**src/rtl/pipe_ctrl_pkg.sv**
```systemverilog
// pipe_ctrl_pkg: shared state encoding and forwarding-select codes for the pipeline controller.
package pipe_ctrl_pkg;
    typedef enum logic [1:0] {RUN, MEM_WAIT, ERR} state_e;
    localparam logic [1:0] FWD_RF  = 2'b00;
    localparam logic [1:0] FWD_WB  = 2'b01;
    localparam logic [1:0] FWD_MEM = 2'b10;
endpackage

```
**src/rtl/fwd_unit.sv**
```systemverilog
// fwd_unit: EX-operand bypass select; MEM results win over WB, loads in MEM are not yet available.
module fwd_unit
    import pipe_ctrl_pkg::*;
(
    input  logic [4:0] rs_e_i,
    input  logic [4:0] rd_m_i,
    input  logic       rd_wren_m_i,
    input  logic       mem_read_m_i,
    input  logic [4:0] rd_w_i,
    input  logic       rd_wren_w_i,
    output logic [1:0] sel_o
);
    always_comb
        sel_o = (rd_wren_m_i && !mem_read_m_i && rd_m_i != 5'd0 && rd_m_i == rs_e_i) ? FWD_MEM :
                (rd_wren_w_i && rd_w_i != 5'd0 && rd_w_i == rs_e_i)                 ? FWD_WB  :
                                                                                      FWD_RF;
endmodule

```
**src/rtl/pipe_hazard_ctrl.sv**
```systemverilog
// pipe_hazard_ctrl: stall/flush/forwarding control for the 5-stage core with memory-hold FSM.
// Optional performance counters are built only when PIPE_PERF_CNT_EN is defined.
module pipe_hazard_ctrl
    import pipe_ctrl_pkg::*;
#(
    parameter int WAIT_MAX = 255,
    parameter int CNT_W    = 32
) (
    input  logic             i_clk,
    input  logic             i_reset,
    input  logic [4:0]       i_rs1_d,
    input  logic [4:0]       i_rs2_d,
    input  logic [4:0]       i_rs1_e,
    input  logic [4:0]       i_rs2_e,
    input  logic [4:0]       i_rd_e,
    input  logic             i_mem_read_e,
    input  logic             i_redirect_e,
    input  logic [4:0]       i_rd_m,
    input  logic             i_rd_wren_m,
    input  logic             i_mem_read_m,
    input  logic             i_dmem_req_m,
    input  logic             i_dmem_ack,
    input  logic [4:0]       i_rd_w,
    input  logic             i_rd_wren_w,
    output logic             o_stall_if,
    output logic             o_stall_id,
    output logic             o_stall_ex,
    output logic             o_stall_mem,
    output logic             o_flush_id,
    output logic             o_flush_ex,
    output logic [1:0]       o_fwd_a,
    output logic [1:0]       o_fwd_b,
    output logic             o_mem_timeout,
    output logic [CNT_W-1:0] o_stall_cnt,
    output logic [CNT_W-1:0] o_flush_cnt
);
    localparam int                WCNT_W   = (WAIT_MAX < 1) ? 1 : $clog2(WAIT_MAX + 1);
    localparam logic [WCNT_W-1:0] WAIT_LIM = WCNT_W'(WAIT_MAX);
    localparam bit                TO_EN    = (WAIT_MAX != 0);

    state_e            state_q, state_d;
    logic [WCNT_W-1:0] wcnt_q, wcnt_d;
    logic [1:0]        fwd_a, fwd_b;
    logic              lu, hold, redir, lu_stall;

    fwd_unit u_fwd_a (
        .rs_e_i(i_rs1_e), .rd_m_i(i_rd_m), .rd_wren_m_i(i_rd_wren_m), .mem_read_m_i(i_mem_read_m),
        .rd_w_i(i_rd_w), .rd_wren_w_i(i_rd_wren_w), .sel_o(fwd_a)
    );
    fwd_unit u_fwd_b (
        .rs_e_i(i_rs2_e), .rd_m_i(i_rd_m), .rd_wren_m_i(i_rd_wren_m), .mem_read_m_i(i_mem_read_m),
        .rd_w_i(i_rd_w), .rd_wren_w_i(i_rd_wren_w), .sel_o(fwd_b)
    );

    // On the ack cycle of MEM_WAIT hold drops and the normal RUN priority applies.
    always_comb begin
        lu       = i_mem_read_e && i_rd_e != 5'd0 && (i_rd_e == i_rs1_d || i_rd_e == i_rs2_d);
        hold     = (state_q == ERR) || (state_q == MEM_WAIT ? !i_dmem_ack : (i_dmem_req_m && !i_dmem_ack));
        redir    = !hold && i_redirect_e;
        lu_stall = !hold && !i_redirect_e && lu;
        state_d  = (state_q == ERR) ? ERR :
                   !hold ? RUN :
                   (state_q == MEM_WAIT && TO_EN && wcnt_q == WAIT_LIM) ? ERR : MEM_WAIT;
        wcnt_d   = (state_q == MEM_WAIT && hold) ? wcnt_q + WCNT_W'(1) : '0;
        o_stall_if    = i_reset && (hold || lu_stall);
        o_stall_id    = i_reset && (hold || lu_stall);
        o_stall_ex    = i_reset && hold;
        o_stall_mem   = i_reset && hold;
        o_flush_id    = i_reset && redir;
        o_flush_ex    = i_reset && (redir || lu_stall);
        o_fwd_a       = i_reset ? fwd_a : FWD_RF;
        o_fwd_b       = i_reset ? fwd_b : FWD_RF;
        o_mem_timeout = i_reset && state_q == ERR;
    end

    always_ff @(posedge i_clk or negedge i_reset)
        if (!i_reset) begin
            state_q <= RUN;
            wcnt_q  <= '0;
        end else begin
            state_q <= state_d;
            wcnt_q  <= wcnt_d;
        end

`ifdef PIPE_PERF_CNT_EN
    logic [CNT_W-1:0] stall_cnt_q, flush_cnt_q;
    always_ff @(posedge i_clk or negedge i_reset)
        if (!i_reset) begin
            stall_cnt_q <= '0;
            flush_cnt_q <= '0;
        end else begin
            if (o_stall_if && !(&stall_cnt_q)) stall_cnt_q <= stall_cnt_q + CNT_W'(1);
            if (o_flush_id && !(&flush_cnt_q)) flush_cnt_q <= flush_cnt_q + CNT_W'(1);
        end
    assign o_stall_cnt = stall_cnt_q;
    assign o_flush_cnt = flush_cnt_q;
`else
    assign o_stall_cnt = '0;
    assign o_flush_cnt = '0;
`endif
endmodule

```
**config.mk**
```make
export PLATFORM = ihp-sg13g2
export DESIGN_NAME = pipe_hazard_ctrl
export DESIGN_NICKNAME = d
export VERILOG_FILES = /design/src/rtl/pipe_ctrl_pkg.sv /design/src/rtl/fwd_unit.sv /design/src/rtl/pipe_hazard_ctrl.sv
export SDC_FILE = /design/constraint.sdc
export NUM_CORES = 1
export LEC_CHECK = 0
export BUFFER_PORTS_ARGS = -buffer_cell sg13g2_buf_2
export CORE_ASPECT_RATIO = 1.25
export CORE_MARGIN = 20
export CORE_UTILIZATION = 37
export DETAILED_ROUTE_END_ITERATION = 10
export HOLD_SLACK_MARGIN = 0.06
export PLACE_DENSITY_LB_ADDON = 0.08
export SLEW_MARGIN = 10
export SYNTH_ARGS = -nofsm -noshare
export SYNTH_HDL_FRONTEND = slang
export SYNTH_SLANG_ARGS = --single-unit
```
**constraint.sdc**
```tcl
create_clock -name i_clk -period 0.8 [get_ports i_clk]
set_input_delay 0.04 -clock i_clk [delete_from_list [all_inputs] [get_ports i_clk]]
set_output_delay 0.04 -clock i_clk [all_outputs]
set_load 0.05 [all_outputs]
```
==> results of run 1 <==
repair_timing:
action	4_1_cts	5_1_grt
pin swaps	18	7
resized for setup	39	15
endpoints found under the setup margin	21	21
endpoints found under the hold margin	0	0
setup buffers	2	5
cells in the mapped netlist (all sizes together):
master / count
xnor2: 15
and4: 1
o21ai: 5
or4: 1
nand2b: 1
or2: 1
nor2: 12
or3: 1
a221oi: 1
tielo: 1
a21oi: 2
nand4: 3
buf: 66
a22oi: 1
inv: 5
nand3: 5
and2: 5
nor2b: 4
nand2: 5
nor4: 6
xor2: 22
dfrbpq: 10
nor3: 3
nand3b: 1
flip-flops by register name, indices dropped and copies added, names as in the netlist:
| name | flops |
|---|---|
| state_q | 2 |
| wcnt_q | 8 |
logic make-up after synthesis:
group / share of synthesized area
buffers and inverters: 0.2435
and+or+nand+nor: 0.2164
AOI/OAI and AO/OA: 0.04274
other: 0.003490
DFF: 0.2356
xor gates and xnor gates: 0.2583
per-stage QoR:
step / utilization / setup TNS [ps] / hold slack [ps] / worst slack [ps] / cells
5_1_grt: 0.6300 / -3347 / 75.46 / -299.5 / 266
2_1_floorplan: - / -712.8 / 92.72 / -277.5 / 240
4_1_cts: 0.6050 / -1622 / 67.67 / -232.7 / 262
3_3_place_gp: 0.5307 / -763.1 / 233.9 / -106.0 / 258
3_5_place_dp: 0.5307 / -1093 / 242.4 / -121.5 / 258
6_report: 0.6300 / -2148 / 71.11 / -223.7 / 266
power by group through the flow:
stage | clock network, mW | registers [mW] | logic, mW
6_report | 0.241 | 0.689 | 0.719
3_3_place_gp | 0 | 0.696 | 0.593
5_1_grt | 0.265 | 0.689 | 0.760
3_5_place_dp | 0 | 0.696 | 0.599
2_1_floorplan | 0 | 0.698 | 0.500
4_1_cts | 0.249 | 0.688 | 0.663
per-layer routing:
| metal | vias to the layer above | share of wire | track usage |
|---|---|---|---|
| Metal1 | 634 | - | - |
| Metal2 | 479 | 0.60 | 0.1847 |
| Metal3 | 26 | 0.38 | 0.09278 |
| Metal4 | 2 | 0.015 | 0.001065 |
| Metal5 | - | 0.0017 | 0 |
critical path: stages, from the launching register on:
cell	delay, ps
dfrbpq_2	200
nor2_2	30
a221oi_1	200
nand3b_1	130
o21ai_1	110
buf_4	160
cell type report:
type | count | area share
multi-input cells | 95 | 0.3464
repair buffers | 89 | 0.3420
flip-flops and latches | 10 | 0.1495
tie cells | 64 | 0.1392
clock buffers | 3 | 0.01305
inverters | 5 | 0.009788
how the worst min path moves through the flow:
stage | startpoint | endpoint | slack (ps) | depth (start not counted)
floorplan | i_dmem_ack | state_q[0]$_DFF_PN0_ | 90 | 1
global placement | i_dmem_req_m | state_q[0]$_DFF_PN0_ | 230 | 3
detailed placement | i_dmem_ack | state_q[0]$_DFF_PN0_ | 240 | 3
CTS | i_dmem_ack | state_q[0]$_DFF_PN0_ | 70 | 3
global route | i_dmem_ack | state_q[0]$_DFF_PN0_ | 80 | 3
finish | i_dmem_ack | state_q[0]$_DFF_PN0_ | 70 | 3
==> results.cfg, run 1 <==
[layout]
final_cell_mix = tielo (64), buf_2 (37), buf_1 (27), xor2_1 (22), buf_8 (17)
seq_area_um2 = 499.0
drive_gt1_frac = 0.3195
design_area_um2 = 3337
multi_input_area_um2 = 1156
mostFrequentLayoutCell = tielo
nNetsFinal = 312
diodes = 0
num-fill-cells = 289
syn_to_final_growth_pct = 60.47

[sta]
slew_headroom = 0.9157
worstMarginPinSlew_ps = 211.3
rsz0062_at_grt = yes
worst_slack_ps = -223.7
hold_viol = 0
drv_fanout = 0
slew_viol_final = 0
final.setup_skew_ps = 1.049
fin_crit_ps = 1024
setup_viol = 21
finalCritPeriodShare = 1.280
fmax_ghz = 0.9768

[grt]
grt_pass1_wl_um = 9410
track_usage = 0.06726
grt_max_degree = 9
grt_pass1_vias = 1260
grt_overflow = 0
antenna_found_initial = 0

[placed_design]
numPortBuffers = 54
postPlaceCellArea_um2 = 2811
gp_congestion = 0.5979
dpl.hpwl_um = 5502

[synthesis]
ys_seq_elements = 10
synth_cell_types = 24
synth.top_cell.area_share = 0.2356
syn-cell-area_um2 = 2079
syn_inst = 177
synth.avg_cell_area_um2 = 11.75
yosysSeqAreaShare = 0.2356
synth_largest_area_cell = dfrbpq_1
synthTopCellsByArea = dfrbpq_1 (24%), buf_1 (23%), xor2_1 (15%)
ys_warn_count = 1

[status]
violations = setup timing
status = finished with violations

[clock_network]
insertion_delay_ps = 160
clkTransAtPathRegs_ps = 40
ctsRootBufferMaster = buf_4
clockBufferDepth = 2
htreeDepth = 1
clkSinkCount = 10
hold_buffers = 0
cts_buffers = 3
cts_tree = built

[route]
drt_iter0_markers = 48
num_vias = 1141
wl_metal4_um = 95
drc = 0
wl_metal3_um = 2501
wl_metal2_um = 3914
routedWlPerCell_um = 24.52
viasPerCell = 4.289
dr.pass1.iters = 4
wl_um = 6522
antenna_left = 0

[floorplan]
num_tap_cells = 0
core-area_um2 = 5296
start_util = 0.3926
dieArea_um2 = 13250
fp.dieH_um = 123.8
num_rows = 21
io_pins = 119
die_w_um = 107.1

[power]
power_frac_seq = 0.418
swShare = 0.3570
p_int_mw = 1.061
p_clk_frac = 0.146
leakage_nw = 148.6
ir_worst_vdd_uv = 2032
comb_power_share = 0.436
p_switching_uw = 588.9
power_mw = 1.650
power-per-cell-area_nw_per_um2 = 494.4

[critical_path]
critPathMaxFanout = 3
cp_data_arrival_time_ps = 980
crit_end = o_flush_ex
start_kind = flip-flop
worstRegToRegCells = 5
crit_start = state_q[1]$_DFF_PN0_
worstSetupPathType = reg -> out
cp-end-kind = primary output
crit_required_ps = 760
r2r_slack_ps = -100
timing.rr.end = state_q[0]$_DFF_PN0_
reg2reg_from = wcnt_q[3]$_DFF_PN0_

[worst_hold_path]
hold_path.class = in -> reg

[job]
cap_viol_max_count = 0
Note: power is estimated with default switching activity, not from simulation.
==> run 2: changes to the inputs <==
Settings changed: PLACE_DENSITY set to 0.77, PLACE_DENSITY_LB_ADDON 0.08 to not set.
==> results.cfg, run 2 (synthesis gave the netlist of run 1 again) <==
[sta]
worstMarginPinSlew_ps = 167.8
holdWs_ps = 221.0
worst_slack_ps = -276.9
setup_viol = 15
finalCritPeriodShare = 1.346
fin_crit_ps = 1077
hold_viol = 0
fmax_ghz = 0.9286
slew_headroom = 0.9331
rsz0062_at_grt = yes
slew_viol_final = 0
fin_setup_tns_ps = -1955
final.setup_skew_ps = 3.511
drv_fanout = 0

[placed_design]
dp_cells = 256
pre_cts_slack_ps = -123.5
numPortBuffers = 54
dpl.hpwl_um = 5574
gp_congestion = 0.6029
postPlaceCellArea_um2 = 2811

[clock_network]
htreeDepth = 1
ctsRootBufferMaster = buf_4
clockBufferDepth = 2
cts_tree = built
cts_buffers = 3
clkTransAtPathRegs_ps = 40
clkSinkCount = 10
insertion_delay_ps = 170

[power]
p_int_mw = 1.048
power_frac_seq = 0.418
p_switching_uw = 602.4
swShare = 0.3649
power-per-cell-area_nw_per_um2 = 507.5
leakage_nw = 149.1
p_clk_frac = 0.165
power_mw = 1.651
comb_power_share = 0.417
ir_worst_vdd_uv = 2145

[route]
drc = 0
dr.pass1.iters = 4
wl_metal4_um = 120
num_vias = 1129
routedWlPerCell_um = 24.50
viasPerCell = 4.213
wl_um = 6565
wl_metal3_um = 2305
drt_iter0_markers = 67
dr.max_layer_used = Metal4
antenna_left = 0
wl_metal2_um = 4138

[grt]
antenna_found_initial = 0
grt_overflow = 0
grt_max_degree = 9
track_usage = 0.06971
grt_pass1_vias = 1245
grt_pass1_wl_um = 9475

[layout]
reg.largest.list = wcnt_q x8, state_q x2
diodes = 0
stdcell_count = 268
nNetsFinal = 313
design_area_um2 = 3253
num-fill-cells = 301
seq_area_um2 = 499.0
mostFrequentLayoutCell = tielo
utilization = 0.6143
syn_to_final_growth_pct = 56.46
final_cell_mix = tielo (64), buf_2 (41), buf_1 (28), xor2_1 (22), xnor2_1 (15)
drive_gt1_frac = 0.3060
largest_reg_flops = 8
multi_input_area_um2 = 1149
largest_register = wcnt_q

[critical_path]
start_kind = flip-flop
cp-end-kind = primary output
critPathMaxFanout = 3
cp_data_arrival_time_ps = 1040
cp_cell_sequence = nor2_2 > a221oi_1 > buf_2 > nand3b_1 > o21ai_1 > buf_4
crit_required_ps = 760
critPathTopFamily = buffers and inverters
worstSetupPathType = reg -> out
crit_slowest_cell = dfrbpq_2
cpPeakStageDelay_ps = 200
cp_num_buf_inv = 2

[floorplan]
dieArea_um2 = 13250
core-area_um2 = 5296
num_tap_cells = 0
die_w_um = 107.1
io_pins = 119
fp.dieH_um = 123.8
start_util = 0.3926
num_rows = 21

[job]
cap_viol_max_count = 0

[status]
status = finished with violations
violations = setup timing

[worst_hold_path]
hold_path.class = in -> reg
==> run 2: cell count changes in the layout (fill, tap and decap cells not counted), sizes merged <==
cell	delta
dlygate4sd3	+2
==> run 2: layer usage <==
layer | vias up | GRT usage
Metal4 | 0 | 0
Metal1 | 632 | -
Metal3 | 18 | 0.08855
Metal2 | 479 | 0.2021
Metal5 | - | 0
==> run 2: path summary, 6_finish.rpt <==
| path | start | to | slack (ps) | cells past startpoint |
|---|---|---|---|---|
| setup / recovery | state_q[1]$_DFF_PN0_ | o_flush_ex | -280 | 6 |
| hold / removal | i_dmem_ack | state_q[1]$_DFF_PN0_ | 220 | 5 |
| setup reg to reg | wcnt_q[0]$_DFF_PN0_ | state_q[0]$_DFF_PN0_ | -90 | 5 |
| hold reg to reg | wcnt_q[6]$_DFF_PN0_ | wcnt_q[6]$_DFF_PN0_ | 350 | 2 |
| max in group asynchronous | i_reset | wcnt_q[3]$_DFF_PN0_ | 370 | 4 |
| min in group asynchronous | i_reset | wcnt_q[0]$_DFF_PN0_ | 290 | 3 |
==> run 2: repair_timing <==
item	4_1_cts	5_1_grt
setup endpoints to repair	16	21
pin swaps	13	6
setup buffers	5	2
gates resized for setup	32	5
hold buffers	2	0
hold endpoints to repair	1	0
==> run 2: power groups by stage <==
stage / combinational [mW] / sequential (mW) / clock, mW
final: 0.688 / 0.691 / 0.272
after global routing: 0.726 / 0.690 / 0.299
after CTS: 0.658 / 0.690 / 0.275
after detailed placement: 0.599 / 0.697 / 0
after global placement: 0.595 / 0.697 / 0
after floorplan: 0.500 / 0.698 / 0
==> run 2: final cells by class <==
cell class | instances | share of cell area
repair buffers | 90 | 0.3263
multi-input cells | 95 | 0.3530
inverters | 5 | 0.008924
tie cells | 64 | 0.1428
clock buffers | 4 | 0.01562
flip-flops and latches | 10 | 0.1534
==> run 2: worst register-to-register path: stages, from the launching register on <==
cell and delay, ps:
dfrbpq_2 190, and4_2 210, nand4_1 100, buf_2 120, o21ai_1 90, a21oi_1 70
==> run 3: changes to the inputs <==
Settings changed: ABC_AREA set to 1.
==> results.cfg, run 3 <==
[layout]
syn_to_final_growth_pct = 50.00
stdcell_count = 278
drive_gt1_frac = 0.3381
final_cell_mix = tielo (64), buf_2 (43), buf_1 (24), xnor2_1 (15), buf_8 (14)
reg.largest.list = wcnt_q x8, state_q x2
largest_register = wcnt_q
diodes = 0
design_area_um2 = 3173
mostFrequentLayoutCell = tielo
largest_reg_flops = 8
nNetsFinal = 323

[synthesis]
ys_top_cells_by_count = buf_1 (66), nor2_1 (22), xnor2_1 (15)
ys.flop_type = dfrbpq_1
syn_inst = 195
ys_seq_elements = 10
synth.avg_cell_area_um2 = 10.85
synth_largest_area_cell = dfrbpq_1
synth.top_cell.area_share = 0.2316
yosysSeqAreaShare = 0.2316
ys_warn_count = 1
synth_cell_types = 21
yosysMostFrequentCell = buf_1
synthTopCellsByArea = dfrbpq_1 (23%), buf_1 (23%), xnor2_1 (10%)
syn-cell-area_um2 = 2116

[route]
num_vias = 1147
wl_um = 6309
drc = 0
viasPerCell = 4.126
routedWlPerCell_um = 22.69
antenna_left = 0
drt_iter0_markers = 45
dr.pass1.iters = 4

[clock_network]
insertion_delay_ps = 170
clkTransAtPathRegs_ps = 40
clockBufferDepth = 2
ctsRootBufferMaster = buf_4
clkSinkCount = 10
hold_buffers = 0
htreeDepth = 1
cts_tree = built
cts_buffers = 3

[status]
status = finished with violations
violations = setup timing

[power]
leakage_nw = 153.6
ir_worst_vdd_uv = 3397
power-per-cell-area_nw_per_um2 = 516.5

[sta]
hold_viol = 0
setup_viol = 12
fin_setup_tns_ps = -1340
slew_viol_final = 0
slew_headroom = 0.9320
rsz0062_at_grt = yes
worstMarginPinSlew_ps = 170.5
fin_crit_ps = 1033
finalCritPeriodShare = 1.292
final.setup_skew_ps = 0.2499
drv_fanout = 0
fmax_ghz = 0.9679
worst_slack_ps = -233.2

[grt]
track_usage = 0.06299
grt_pass1_wl_um = 8863
use_metal4 = 0.001399
grt_busiest_layer = Metal2
metal2_usage = 0.1742
grt_overflow = 0
grt_max_degree = 8
antenna_found_initial = 0
grt_pass1_vias = 1220
use_metal3 = 0.08514

[job]
cap_viol_max_count = 0

[critical_path]
timing.rr.end = wcnt_q[7]$_DFF_PN0_
cpPeakStageDelay_ps = 180
worstRegToRegCells = 7
worstSetupPathType = reg -> out
crit_required_ps = 760
critPathMaxFanout = 2
r2r_slack_ps = -60
crit_slowest_cell = dfrbpq_1
reg2reg_from = wcnt_q[2]$_DFF_PN0_
critPathTopFamily = simple AND/OR/NAND/NOR gates
worst-path-stages = 9
cp_data_arrival_time_ps = 990
cp_num_buf_inv = 4
cp_cell_sequence = inv_2 > nor2_2 > inv_2 > nor2_2 > nor3_2 > buf_2 > nor2_2 > nand2b_2 > buf_8
cpMostUsedCell = nor2_2
start_kind = flip-flop
cp-end-kind = primary output

[worst_hold_path]
hold_path.class = in -> async

[floorplan]
fp.dieH_um = 124.5
start_util = 0.3966
dieArea_um2 = 13400
core-area_um2 = 5334
io_pins = 119
num_rows = 21
num_tap_cells = 0
die_w_um = 107.6

[placed_design]
dpl.hpwl_um = 5510
gp_congestion = 0.5824
pre_cts_slack_ps = -83.86
postPlaceCellArea_um2 = 2765
numPortBuffers = 54
dp_cells = 268
[run 3: cells by family after synthesis]
kind of cell	synth area share
xor gates and xnor gates	0.1852
DFF	0.2316
other	0.003431
and+or+nand+nor	0.2959
buffers and inverters	0.2624
AOI/OAI and AO/OA	0.02144
[run 3: power breakdown]
part           switching [mW]  total, mW  internal, mW
Clock                   0.109      0.260         0.151
Combinational           0.486      0.688         0.203
Sequential            0.00327      0.690         0.687
Total                   0.597       1.64          1.04
[run 3: metrics by stage]
step	power, mW	utilization	hold slack [ps]
global route	1.702	0.5949	189.0
detailed placement	1.293	0.5184	310.4
finish	1.639	0.5949	167.7
CTS	1.594	0.5602	170.2
global placement	1.287	0.5184	302.7
floorplan	1.211	-	137.0
[run 3: area by class of cell]
type / count / area, um2
tie: 64 / 464.5
sequential: 10 / 495.3
multi-input combinational: 104 / 1156
timing repair buffer: 82 / 916.3
clock buffer: 4 / 50.80
fill: 309 / 2161
inverter: 14 / 90.72
[run 3: worst max path at each step]
stage / startpoint / end / slack, ps
floorplan: state_q[1]$_DFF_PN0_ / o_stall_if / -320
global placement: state_q[1]$_DFF_PN0_ / o_stall_id / -70
detailed placement: state_q[1]$_DFF_PN0_ / o_stall_id / -80
CTS: state_q[0]$_DFF_PN0_ / o_stall_id / -240
global route: state_q[0]$_DFF_PN0_ / o_flush_ex / -300
finish: state_q[0]$_DFF_PN0_ / o_stall_id / -230
[run 3: what timing repair did]
action | 4_1_cts | 5_1_grt
pin swaps | 4 | 10
resized for setup | 27 | 25
setup buffers | 5 | 2
gates cloned | 0 | 0
endpoints found under the setup margin | 16 | 20
[run 3: worst register-to-register path, stage by stage (launching register included)]
cell and delay, ps:
dfrbpq_1 190, inv_2 40, nor3_2 100, nand3_1 120
nor2b_2 70, buf_2 90, o21ai_1 60, nor2b_1 60
[run 3: metal layers]
layer   routed length [um]  up-vias
Metal1                   -      656
Metal2                3947      475
Metal3                2283       16
Metal4                  78        0
Metal5                   0        -
